<file path="src/rtl/accum_unit_pkg.sv">
// Shared opcode and state definitions for the accumulator stage.
package accum_unit_pkg;

  localparam logic [1:0] OP_CLR  = 2'd0;
  localparam logic [1:0] OP_LOAD = 2'd1;
  localparam logic [1:0] OP_ADD  = 2'd2;
  localparam logic [1:0] OP_ADDC = 2'd3;

  typedef enum logic [1:0] {
    S_IDLE = 2'd0,
    S_EXEC = 2'd1,
    S_RESP = 2'd2
  } state_t;

endpackage

</file>
<file path="src/rtl/full_adder.sv">
// Single-bit full-adder cell.
module full_adder (
  input  logic a,
  input  logic b,
  input  logic cin,
  output logic sum,
  output logic cout
);

  assign sum  = a ^ b ^ cin;
  assign cout = (a & b) | (cin & (a ^ b));

endmodule

</file>
<file path="src/rtl/ripple_add_n.sv">
// WIDTH-bit ripple-carry adder chained from full-adder cells.
module ripple_add_n #(
  parameter int unsigned WIDTH = 4
) (
  input  logic [WIDTH-1:0] a,
  input  logic [WIDTH-1:0] b,
  input  logic             cin,
  output logic [WIDTH-1:0] sum,
  output logic             cout
);

  logic [WIDTH:0] carry;

  assign carry[0] = cin;
  assign cout     = carry[WIDTH];

  // One cell per bit; carry ripples from LSB to MSB.
  for (genvar i = 0; i < WIDTH; i++) begin : g_bit
    full_adder u_fa (
      .a    (a[i]),
      .b    (b[i]),
      .cin  (carry[i]),
      .sum  (sum[i]),
      .cout (carry[i+1])
    );
  end

endmodule

</file>
<file path="src/rtl/accum_unit.sv">
// Handshaked accumulator: IDLE accepts an op, EXEC updates the sum, RESP
// holds the result until the consumer takes it.
module accum_unit
  import accum_unit_pkg::*;
#(
  parameter int unsigned WIDTH    = 4,
  parameter bit          SATURATE = 1'b0
) (
  input  logic             clk,
  input  logic             rst_n,
  input  logic             in_valid,
  output logic             in_ready,
  input  logic [1:0]       in_op,
  input  logic [WIDTH-1:0] in_data,
  output logic             out_valid,
  input  logic             out_ready,
  output logic [WIDTH-1:0] out_sum,
  output logic             out_cout,
  output logic             ovf_sticky
);

  state_t           state;
  logic [1:0]       op_q;
  logic [WIDTH-1:0] data_q;
  logic [WIDTH-1:0] acc;
  logic             carry_reg;

  logic             add_cin;
  logic [WIDTH-1:0] add_sum;
  logic             add_cout;

  // Only ADDC chains in the carry left by the previous operation.
  assign add_cin = (op_q == OP_ADDC) & carry_reg;

  ripple_add_n #(.WIDTH(WIDTH)) u_add (
    .a    (acc),
    .b    (data_q),
    .cin  (add_cin),
    .sum  (add_sum),
    .cout (add_cout)
  );

  // Result and carry come straight from the state registers, stable in RESP.
  assign out_sum  = acc;
  assign out_cout = carry_reg;

  // Control FSM plus accumulator, carry and sticky-overflow registers.
  always_ff @(posedge clk or negedge rst_n) begin
    if (!rst_n) begin
      state      <= S_IDLE;
      op_q       <= OP_CLR;
      data_q     <= '0;
      acc        <= '0;
      carry_reg  <= 1'b0;
      ovf_sticky <= 1'b0;
      in_ready   <= 1'b1;
      out_valid  <= 1'b0;
    end else begin
      case (state)
        S_IDLE: begin
          if (in_valid && in_ready) begin
            op_q     <= in_op;
            data_q   <= in_data;
            in_ready <= 1'b0;
            state    <= S_EXEC;
          end
        end
        S_EXEC: begin
          case (op_q)
            OP_CLR: begin
              acc        <= '0;
              carry_reg  <= 1'b0;
              ovf_sticky <= 1'b0;
            end
            OP_LOAD: begin
              acc       <= data_q;
              carry_reg <= 1'b0;
            end
            default: begin
              acc        <= (SATURATE && add_cout) ? '1 : add_sum;
              carry_reg  <= add_cout;
              ovf_sticky <= ovf_sticky | add_cout;
            end
          endcase
          out_valid <= 1'b1;
          state     <= S_RESP;
        end
        S_RESP: begin
          if (out_ready) begin
            out_valid <= 1'b0;
            in_ready  <= 1'b1;
            state     <= S_IDLE;
          end
        end
        default: begin
          out_valid <= 1'b0;
          in_ready  <= 1'b1;
          state     <= S_IDLE;
        end
      endcase
    end
  end

endmodule

</file>
<file path="config.mk">
export PLATFORM = ihp-sg13g2
export DESIGN_NAME = accum_unit
export DESIGN_NICKNAME = d
export VERILOG_FILES = /design/src/rtl/accum_unit_pkg.sv /design/src/rtl/full_adder.sv /design/src/rtl/ripple_add_n.sv /design/src/rtl/accum_unit.sv
export SDC_FILE = /design/constraint.sdc
export NUM_CORES = 1
export LEC_CHECK = 0
export ABC_AREA = 1
export BUFFER_PORTS_ARGS = -buffer_cell sg13g2_buf_4
export CAP_MARGIN = 20
export CORE_UTILIZATION = 41
export DETAILED_ROUTE_END_ITERATION = 7
export GPL_TIMING_DRIVEN = 0
export HOLD_SLACK_MARGIN = 0.12
export SLEW_MARGIN = 20
export SYNTH_ARGS = -nofsm -noshare
export SYNTH_HDL_FRONTEND = slang
export SYNTH_HIERARCHICAL = 1
export SYNTH_SLANG_ARGS = --single-unit
</file>
<file path="constraint.sdc">
create_clock -name clk -period 1.7 [get_ports clk]
set_input_delay 0.17 -clock clk [delete_from_list [all_inputs] [get_ports clk]]
set_output_delay 0.17 -clock clk [all_outputs]
set_load 0.01 [all_outputs]
</file>
==> flow_metrics.py, run 1 <==
metrics = {
    "timing": {
        "max_fanout_violation_count": 0,
        "setup_tns_ns": 0,
        "timing.clock.skew_ns": 0.00310,
        "slew_violations": 0,
        "grt_setup_unrepaired": "false",
        "layout_min_cycle_time_ns": 1.51,
        "max_slew_margin_pct": 91.5,
        "fmax_mhz": 664,
        "final_setup_violations": 0,
        "worst_slew_pin_slew_ns": 0.214,
        "hold_viol_final": 0,
        "final.period_utilization_pct": 88.6,
    },
    "global_routing": {
        "grt_first_pass_wirelength_mm": 4.61,
        "initial_antenna_violation_count": 0,
        "globalRoute.totalOverflow": 0,
        "number_of_global_route_vias_before_repair": 801,
        "grt_util_all_layers_pct": 4.51,
        "pin_count_of_the_biggest_net_entering_global_routing": 9,
    },
    "power": {
        "pwr_density_cell_nw_per_um2": 804,
        "switching_power_as_a_share_of_total_power_pct": 31.3,
        "power_share_of_the_sequential_group_pct": 54.9,
        "power.leakage_uw": 0.120,
        "p_int_uw": 1060,
        "clkPwrFrac_pct": 8.7,
        "power.ir.vdd_worst_mv": 3.74,
        "total_switching_power_uw": 483,
        "comb_power_share_pct": 36.3,
    },
    "final_layout": {
        "nNetsFinal": 155,
        "final.fill_count": 240,
        "fin_cells": 143,
        "antenna-diode-count": 0,
        "areaGrowthSynthToFinish_pct": 20.1,
        "layout-drive-gt1-share_pct": 24.5,
    },
    "clock_tree": {
        "tritoncts": "done",
        "cts.repair_timing.setup_buffer_count": 0,
        "clock_latency_ns": 0.17,
        "cts.htree.levels": 2,
        "clock-root-buffer": "buf_2",
        "clock_path_buffers": 2,
        "cts_made_buffers": 5,
        "clock_transition_at_path_regs_ns": 0.05,
        "hold_fix_buffer_count_after_cts": 0,
        "post_cts_resized": 0,
        "clkSinkCount": 16,
    },
    "floorplan": {
        "floorplan.die_area_um2": 9500,
        "die_height_um": 97.5,
        "chipWidth_um": 97.5,
        "core_footprint_um2": 3740,
        "fp-row-count": 16,
        "ios": 18,
        "start_util_pct": 42.7,
        "tapCellCount": 0,
    },
    "logic_synthesis": {
        "synth.yosys.seq_area_share_pct": 49.0,
        "post_synth_instance_area_um2": 1600,
        "synth.most_common_cell": "nand2_1",
        "synthTopCellsByCount": "28 x nand2_1, 24 x inv_1, 16 x dfrbpq_1",
        "number_of_synthesized_register_bits": 16,
        "yosys_most_used_dff": "dfrbpq_1",
        "syn_area_per_cell_um2": 13.7,
        "warnings_synthesis": 8,
        "postSynthNetCount": 127,
        "postSynthCellCount": 117,
        "synth_top_area_cell": "dfrbpq_1",
        "yosysTopAreaCellShare_pct": 49.0,
        "synthTopCellsByArea": "dfrbpq_1 49%, nand2_1 13%, inv_1 8.2%",
        "yosys.cell_types.count": 15,
    },
    "placed_design": {
        "port_buffers": 17,
        "numPlacedInstances": 138,
        "detailed_place_hpwl_mm": 2.12,
        "routability_congestion_estimate": 0.470,
    },
    "worst_setup_path": {
        "worst-path-max-fanout": 4,
        "worst-endpoint-arrival_ns": 1.56,
        "worst-r2r-setup-slack_ns": 0.19,
        "rr_endpoint": "out_cout$_DFFE_PN0P_",
        "worstReg2RegStart": "op_q[1]$_DFFE_PN0P_",
        "setup.worst_path.start_class": "flop",
        "setup.worst_path.end_class": "flop",
        "worstRegToRegCells": 12,
        "worstSetupPathType": "flop to flop",
        "worst-endpoint-required_ns": 1.75,
    },
    "worst_hold_path": {
        "min_delay_path_depth": 3,
        "holdCritStartpoint": "in_data[3]",
        "hold_path_end": "data_q[3]$_DFFE_PN0P_",
        "min-delay-path-class": "input pin to flop",
    },
    "drt": {
        "wl_mm": 2.62,
        "detail_route.wl_per_cell_um": 18.3,
        "drc": 0,
        "first_iter_violations": 46,
        "vias_after_detailed_routing": 754,
        "vias_per_cell": 5.27,
        "detailedRoute.firstPassIterationCount": 4,
        "final_antenna_net_count": 0,
    },
    "run": {
        "maxCapViolations": 0,
    },
    "outcome": {
        "result_of_the_run": "finished, final reports clean",
    },
}
-- worst max path at each step --
| stage | start | endpoint | depth (start not counted) |
|---|---|---|---|
| floorplan | op_q[1]$_DFFE_PN0P_ | out_sum[3]$_DFFE_PN0P_ | 13 |
| global placement | op_q[1]$_DFFE_PN0P_ | out_cout$_DFFE_PN0P_ | 12 |
| detailed placement | op_q[1]$_DFFE_PN0P_ | out_cout$_DFFE_PN0P_ | 12 |
| CTS | op_q[1]$_DFFE_PN0P_ | out_cout$_DFFE_PN0P_ | 12 |
| global route | op_q[1]$_DFFE_PN0P_ | out_cout$_DFFE_PN0P_ | 12 |
| finish | op_q[1]$_DFFE_PN0P_ | out_cout$_DFFE_PN0P_ | 12 |
-- metal layers --
layer   track usage, %  wire length [um]
Metal3            6.76              1120
Metal5               0                 0
Metal2            12.0              1470
Metal4               0                39
-- state kept, by name, summed over array words and instances (netlist names) --
| name | cells |
|---|---|
| ovf_sticky | 1 |
| out_valid | 1 |
| out_cout | 1 |
| data_q | 4 |
| state | 2 |
| op_q | 2 |
| out_sum | 4 |
| in_ready | 1 |
-- power by group through the flow --
stage	Sequential, uW	Clock (uW)	Combinational [uW]
2_1_floorplan	845	0	363
3_3_place_gp	852	0	534
3_5_place_dp	858	0	566
4_1_cts	852	136	570
5_1_grt	869	152	643
6_report	849	135	561
-- final cells by class --
class	count	area (um2)	area share (%)
flip-flops and latches	16	784	40.8
multi-input cells	71	635	33.1
repair buffers	21	276	14.4
inverters	29	167	8.69
clock buffers	5	45.4	2.36
plain buffers	1	14.5	0.755
-- cells in the final DEF, fill, tap and decap left out, drive strengths merged --
cell type	n
nand2	33
inv	29
buf	27
dfrbpq	16
nand3	10
o21ai	10
a22oi	5
nor2	5
xnor2	4
a21oi	2
nor3	1
nand3b	1
-- cell families after synthesis --
kind of cell / after synthesis / synth area share, %
buffers and inverters: 30 / 11.3
flip-flops: 16 / 49.0
AO/OA/AOI/OAI: 17 / 10.2
XOR/XNOR: 4 / 3.63
AND/OR/NAND/NOR: 50 / 25.9
-- stage by stage --
stage | hold slack (ns) | utilization, % | setup WS (ns) | area, um2 | power [uW]
after floorplan | 0.267 | - | 0.444 | 1600 | 1210
after global placement | 0.287 | 49.3 | 0.239 | 1850 | 1390
after detailed placement | 0.289 | 50.1 | 0.201 | 1880 | 1420
after CTS | 0.161 | 51.3 | 0.157 | 1920 | 1560
after global routing | 0.145 | 51.3 | 0.00198 | 1920 | 1660
final | 0.164 | 51.3 | 0.194 | 1920 | 1540
-- critical path, stage by stage (launching register included) --
cell	delay, ns
dfrbpq_1	0.19
inv_1	0.08
nor3_1	0.18
inv_1	0.08
o21ai_1	0.14
inv_1	0.07
o21ai_1	0.13
inv_1	0.06
o21ai_1	0.13
inv_1	0.07
o21ai_1	0.13
nand2_1	0.10
o21ai_1	0.05
No activity file was read; power rests on OpenSTA's default activity.
==> run 2, diff against run 1 <==
- CORE_AREA: default -> 18 18 81 84
- CORE_UTILIZATION: 41 -> default
- DIE_AREA: default -> 0 0 99 102
- SYNTH_HIERARCHICAL: 1 -> default
==> run 2 against run 1 <==
Highest routed layer is now Metal3. Largest cell class unchanged. Synthesized area shrank 7.0%. Die area rose by 6.3%. Clock power is essentially flat. Clock skew is 0.0041 ns higher. Final cell count decreased by 18%. Largest power group unchanged. Core utilization down 6.2 points. First-iteration DRC count fell by 26%. Flip-flop and latch count unchanged. Sequential share of layout area is 2.5 points higher. Sequential power increased by 2%. Global-route usage decreased by 0.51 points.
==> flow_metrics.py, run 2 <==
metrics = {
    "outcome": {
        "result_of_the_run": "finished, final reports clean",
    },
    "power": {
        "comb_power_share_pct": 41.1,
        "p_int_uw": 1160,
        "power.ir.vdd_worst_mv": 4.82,
        "power_share_of_the_sequential_group_pct": 51.0,
        "total_switching_power_uw": 534,
        "pwr_density_cell_nw_per_um2": 936,
        "power.leakage_uw": 0.147,
        "clkPwrFrac_pct": 8.0,
        "switching_power_as_a_share_of_total_power_pct": 31.5,
    },
    "floorplan": {
        "chipWidth_um": 99,
        "fp-row-count": 17,
        "ios": 18,
        "floorplan.die_area_um2": 10100,
        "start_util_pct": 37.1,
        "die_height_um": 102,
        "core_footprint_um2": 4010,
        "tapCellCount": 0,
    },
    "run": {
        "maxCapViolations": 0,
    },
    "timing": {
        "setup_tns_ns": 0,
        "worst_hold_slack_ns": 0.163,
        "final.period_utilization_pct": 73.7,
        "layout_min_cycle_time_ns": 1.25,
        "grt_setup_unrepaired": "false",
        "worst_slew_pin_slew_ns": 0.230,
        "final_setup_violations": 0,
        "hold_viol_final": 0,
        "worst_slack_ns": 0.448,
        "slew_violations": 0,
        "max_slew_margin_pct": 90.8,
        "timing.clock.skew_ns": 0.00717,
        "max_fanout_violation_count": 0,
        "fmax_mhz": 799,
    },
    "logic_synthesis": {
        "postSynthCellCount": 91,
        "yosys_most_used_dff": "dfrbpq_1",
        "synth_top_area_cell": "dfrbpq_1",
        "postSynthNetCount": 101,
        "synthTopCellsByArea": "dfrbpq_1 53%, nand2_2 6.6%, a21oi_1 6.1%",
        "synthTopCellsByCount": "16 x dfrbpq_1, 10 x a21oi_1, 10 x inv_1, 10 x nand2_1, 9 x nand2_2",
        "syn_area_per_cell_um2": 16.3,
        "yosysTopAreaCellShare_pct": 52.7,
        "warnings_synthesis": 1,
        "synth.most_common_cell": "dfrbpq_1",
        "post_synth_instance_area_um2": 1490,
        "synth.yosys.seq_area_share_pct": 52.7,
        "number_of_synthesized_register_bits": 16,
        "yosys.cell_types.count": 19,
    },
    "clock_tree": {
        "clock_latency_ns": 0.18,
        "clock-root-buffer": "buf_2",
        "clock_path_buffers": 2,
        "cts.htree.levels": 2,
        "hold_fix_buffer_count_after_cts": 0,
        "clock_transition_at_path_regs_ns": 0.05,
        "clkSinkCount": 16,
        "cts.repair_timing.setup_buffer_count": 0,
        "post_cts_resized": 0,
        "cts_made_buffers": 5,
        "tritoncts": "done",
    },
    "worst_setup_path": {
        "worst-path-max-fanout": 8,
        "setup.worst_path.end_class": "flop",
        "worst-endpoint-arrival_ns": 1.31,
        "worstSetupPathType": "flop to flop",
        "setup.worst_path.start_class": "flop",
        "worstRegToRegCells": 8,
        "worst-endpoint-required_ns": 1.76,
    },
    "final_layout": {
        "layout-drive-gt1-share_pct": 30.8,
        "nNetsFinal": 129,
        "layout_commonest_cell": "buf_4",
        "areaGrowthSynthToFinish_pct": 21.6,
        "antenna-diode-count": 0,
        "layout.cells.most_common_list": "17 x buf_4, 16 x dfrbpq_1, 10 x inv_1, 10 x a21oi_1, 10 x nand2_1",
    },
    "global_routing": {
        "number_of_global_route_vias_before_repair": 689,
        "grt_first_pass_wirelength_mm": 4.17,
        "grt_util_all_layers_pct": 3.99,
        "pin_count_of_the_biggest_net_entering_global_routing": 9,
        "globalRoute.totalOverflow": 0,
        "initial_antenna_violation_count": 0,
    },
    "placed_design": {
        "detailed_place_hpwl_mm": 1.95,
        "pre_cts_slack_ns": 0.463,
        "port_buffers": 17,
        "routability_congestion_estimate": 0.492,
    },
    "drt": {
        "first_iter_violations": 34,
        "vias_after_detailed_routing": 638,
        "drc": 0,
        "wl_mm": 2.45,
        "vias_per_cell": 5.45,
        "detailedRoute.firstPassIterationCount": 4,
        "final_antenna_net_count": 0,
        "detail_route.wl_per_cell_um": 21.0,
    },
    "worst_hold_path": {
        "min-delay-path-class": "input pin to flop",
        "min_delay_path_depth": 3,
    },
}
[run 2: changes by cell type after synthesis, moves of 3 or more]
cell	delta
nand3_1	-6
inv_1	-14
xnor2_1	-4
xor2_1	+4
nand2_1	-18
inv_2	-4
mux2_1	+3
buf_1	+4
a21oi_1	+8
o21ai_1	-6
nand2_2	+4
[run 2: cell type report]
cell class	count	area, um2
clock buffers	5	45.4
flip-flops and latches	16	784
plain buffers	4	29.0
repair buffers	21	276
multi-input cells	59	602
fillers	248	2200
inverters	12	72.6
[run 2: power by group through the flow]
stage / combinational (uW) / sequential, uW / clock (uW)
floorplan: 478 / 852 / 0
global placement: 664 / 867 / 0
detailed placement: 698 / 873 / 0
CTS: 701 / 866 / 141
global route: 782 / 881 / 162
finish: 696 / 863 / 135
[run 2: cells by family after synthesis]
| kind of cell | Yosys count | share of synthesized area [%] |
|---|---|---|
| DFF | 16 | 52.7 |
| and+or+nand+nor | 33 | 20.1 |
| AOI/OAI and AO/OA | 18 | 11.5 |
| xor gates and xnor gates | 4 | 3.90 |
| buffers and inverters | 16 | 6.83 |
| muxes | 4 | 5.00 |
[run 2: worst paths after layout]
| check | startpoint | end | slack (ns) |
|---|---|---|---|
| max | state[0]$_DFFE_PN0P_ | data_q[0]$_DFFE_PN0P_ | 0.45 |
| max in group asynchronous | rst_n | out_sum[0]$_DFFE_PN0P_ | 1.25 |
| min | in_op[1] | op_q[1]$_DFFE_PN0P_ | 0.16 |
| min reg2reg | out_valid$_DFFE_PN0P_ | out_valid$_DFFE_PN0P_ | 0.31 |
| min in group asynchronous | rst_n | out_valid$_DFFE_PN0P_ | 0.42 |
| max reg2reg | state[0]$_DFFE_PN0P_ | data_q[0]$_DFFE_PN0P_ | 0.45 |
[run 2: per-layer routing]
metal   global-route usage, %  up-vias  routed length [um]
Metal1                      -      360                   -
Metal2                   10.6      278                1480
Metal3                   5.87        0                 976
Metal4                      0        0                   0
Metal5                      0        -                   0
[run 2: worst max-delay path, stage by stage (launching register included)]
cell	delay, ns
dfrbpq_1	0.21
inv_4	0.04
nor2_2	0.09
inv_2	0.05
buf_1	0.15
and3_1	0.14
nand2_2	0.04
buf_1	0.20
mux2_2	0.22
[run 2: metrics by stage]
step	cells	instance area [um2]	power [uW]	util (%)
detailed placement	112	1760	1570	44.0
floorplan	91	1490	1330	-
global placement	108	1730	1530	43.3
finish	117	1810	1690	45.1
global route	117	1810	1820	45.1
CTS	117	1810	1710	45.1
==> run 3, diff against run 2 <==
- ABC_AREA: 1 -> 0
- CORE_AREA: 18 18 81 84 -> default
- CORE_UTILIZATION: default -> 41
- DIE_AREA: 0 0 99 102 -> default
- clock period: 1.7 -> 1.1 ns (I/O delays scaled with it)
==> run 3 against run 2 <==
Hold slack got worse by 0.011 ns. Register-to-register slack worse by 0.51 ns. Largest cell class is now multi-input combinational cells. Non-clock buffer count is 22 higher. Highest routed layer is now Metal4. The run now ends with negative setup slack unresolved. Die area decreased by 1.4%. Maximum frequency rose by 7.7%.
==> flow_metrics.py, run 3 <==
metrics = {
    "outcome": {
        "result_of_the_run": "finished, violations left",
        "failed_checks": "negative setup slack",
    },
    "logic_synthesis": {
        "synthTopCellsByArea": "dfrbpq_1 46%, mux2_1 7.4%, o21ai_1 6.9%",
        "postSynthCellCount": 105,
        "number_of_synthesized_register_bits": 16,
        "synth_top_area_cell": "dfrbpq_1",
        "synthTopCellsByCount": "16 x dfrbpq_1, 13 x o21ai_1, 12 x nand2_1",
        "warnings_synthesis": 1,
        "synth.most_common_cell": "dfrbpq_1",
        "yosys_most_used_dff": "dfrbpq_1",
        "synth.yosys.seq_area_share_pct": 45.5,
        "postSynthNetCount": 115,
        "yosysTopAreaCellShare_pct": 45.5,
        "yosys.cell_types.count": 27,
        "post_synth_instance_area_um2": 1720,
        "syn_area_per_cell_um2": 16.4,
    },
    "clock_tree": {
        "tritoncts": "done",
        "clock_path_buffers": 2,
        "clock_latency_ns": 0.20,
        "clock_transition_at_path_regs_ns": 0.06,
        "cts.htree.levels": 2,
        "clkSinkCount": 16,
        "cts_made_buffers": 5,
        "clock-root-buffer": "buf_2",
    },
    "worst_setup_path": {
        "crit_path_frequent_cell": "nor3_2",
        "worstSetupPathType": "flop to flop",
        "worst-endpoint-arrival_ns": 1.23,
        "worst-endpoint-required_ns": 1.17,
        "worst-r2r-setup-slack_ns": -0.06,
        "timing.critical_path.max_delay_family": "simple AND/OR/NAND/NOR gates",
        "crit_chain": "nand2_1, nor3_2, a21oi_1, nor3_2, mux4_1, nand2_2",
        "setup.worst_path.end_class": "flop",
        "setup.worst_path.start_class": "flop",
        "critical_path.slowest_cell": "mux4_1",
        "worst-path-max-fanout": 7,
        "crit_buf_inv": 0,
        "critical-path-max-stage-delay_ns": 0.28,
    },
    "drt": {
        "drc": 0,
        "vias_per_cell": 5.70,
        "final_antenna_net_count": 0,
        "first_iter_violations": 60,
        "detailedRoute.firstPassIterationCount": 4,
        "wl_mm": 3.24,
        "vias_after_detailed_routing": 843,
        "detail_route.wl_per_cell_um": 21.9,
    },
    "timing": {
        "final_setup_violations": 3,
        "max_slew_margin_pct": 88.5,
        "worst_slack_ns": -0.0627,
        "grt_setup_unrepaired": "true",
        "hold_viol_final": 0,
        "max_fanout_violation_count": 0,
        "worst_hold_slack_ns": 0.153,
        "fmax_mhz": 860,
        "timing.clock.skew_ns": 0.0142,
        "slew_violations": 0,
        "worst_slew_pin_slew_ns": 0.288,
        "final.period_utilization_pct": 106,
        "layout_min_cycle_time_ns": 1.16,
    },
    "global_routing": {
        "globalRoute.totalOverflow": 0,
        "grt_first_pass_wirelength_mm": 5.40,
        "number_of_global_route_vias_before_repair": 862,
        "pin_count_of_the_biggest_net_entering_global_routing": 9,
        "grt_util_all_layers_pct": 5.24,
        "initial_antenna_violation_count": 0,
    },
    "final_layout": {
        "layout_commonest_cell": "buf_4",
        "fin_cells": 148,
        "layout.cells.most_common_list": "19 x buf_4, 16 x buf_1, 13 x o21ai_1",
        "design_area_um2": 2270,
        "layout-drive-gt1-share_pct": 27.7,
        "final.fill_count": 223,
        "nNetsFinal": 160,
        "postLayoutCoreUtil_pct": 58.3,
        "antenna-diode-count": 0,
        "areaGrowthSynthToFinish_pct": 31.7,
    },
    "power": {
        "pwr_density_cell_nw_per_um2": 876,
        "power.leakage_uw": 0.116,
        "total_power_consumption_of_the_routed_design_uw": 1990,
        "power.ir.vdd_worst_mv": 9.63,
    },
    "run": {
        "maxCapViolations": 0,
    },
    "placed_design": {
        "port_buffers": 17,
        "placedInstanceArea_um2": 2020,
        "detailed_place_hpwl_mm": 2.39,
        "routability_congestion_estimate": 0.470,
        "numPlacedInstances": 129,
    },
    "floorplan": {
        "ios": 18,
        "chipWidth_um": 99.8,
        "floorplan.die_area_um2": 9960,
        "start_util_pct": 44.3,
        "fp-row-count": 16,
        "tapCellCount": 0,
        "die_height_um": 99.8,
        "core_footprint_um2": 3890,
    },
    "worst_hold_path": {
        "min-delay-path-class": "input pin to flop",
    },
}
-- run 3: worst paths after layout --
check                                          to  cells past startpoint                   start
min in group asynchronous  out_sum[2]$_DFFE_PN0P_                      2                   rst_n
hold / removal               state[1]$_DFFE_PN0P_                      3               out_ready
setup / recovery           out_sum[3]$_DFFE_PN0P_                      6    out_cout$_DFFE_PN0P_
setup reg to reg           out_sum[3]$_DFFE_PN0P_                      6    out_cout$_DFFE_PN0P_
max in group asynchronous    in_ready$_DFFE_PN1P_                      4                   rst_n
hold reg to reg            ovf_sticky$_DFFE_PN0P_                      2  ovf_sticky$_DFFE_PN0P_
-- run 3: final cells by class --
cell class                 instances  area, um2  share of cell area (%)
clock buffer                       5       45.4                    2.00
multi-input combinational         73        795                    35.0
inverter                           7       39.9                    1.76
timing repair buffer              41        544                    24.0
sequential                        16        793                    35.0
buffer                             6       50.8                    2.24
-- run 3: repair_timing --
action / CTS / global route
setup endpoints to repair: 8 / 9
hold buffers: 7 / 0
setup buffers: 9 / 2
pin swaps: 11 / 4
resized for setup: 17 / 4
hold endpoints to repair: 7 / 0
-- run 3: cells by family after synthesis --
family,count (synthesis),share of synthesized area [%]
AO/OA/AOI/OAI,24,13.9
XOR/XNOR,2,1.69
buffers and inverters,16,9.38
flip-flops,16,45.5
multiplexers,8,9.59
AND/OR/NAND/NOR,39,19.9
-- run 3: report_power, final --
part,total [uW],switching (uW),internal [uW]
registers,1060,99.5,964
clock network,218,128,89.8
logic,704,287,417
-- run 3: worst reg2reg max path: stages, from the launching register on --
cell,delay (ns)
dfrbpq_2,0.24
nand2_1,0.12
nor3_2,0.14
a21oi_1,0.07
nor3_2,0.16
mux4_1,0.28
nand2_2,0.04
-- run 3: metal layers --
metal	GRT usage, %	vias to the layer above	part of all wire [%]	routed length (um)
Metal5	0	-	0	0
Metal4	0	0	3.6	116
Metal3	7.68	30	41	1310
Metal2	14.1	359	56	1810
Metal1	-	454	-	-
-- run 3: through the flow --
stage	worst slack (ns)	setup TNS (ns)
2_1_floorplan	0.0274	0
3_3_place_gp	-0.0649	-0.0855
3_5_place_dp	-0.262	-0.880
4_1_cts	-0.0694	-0.147
5_1_grt	-0.178	-0.618
6_report	-0.0627	-0.143
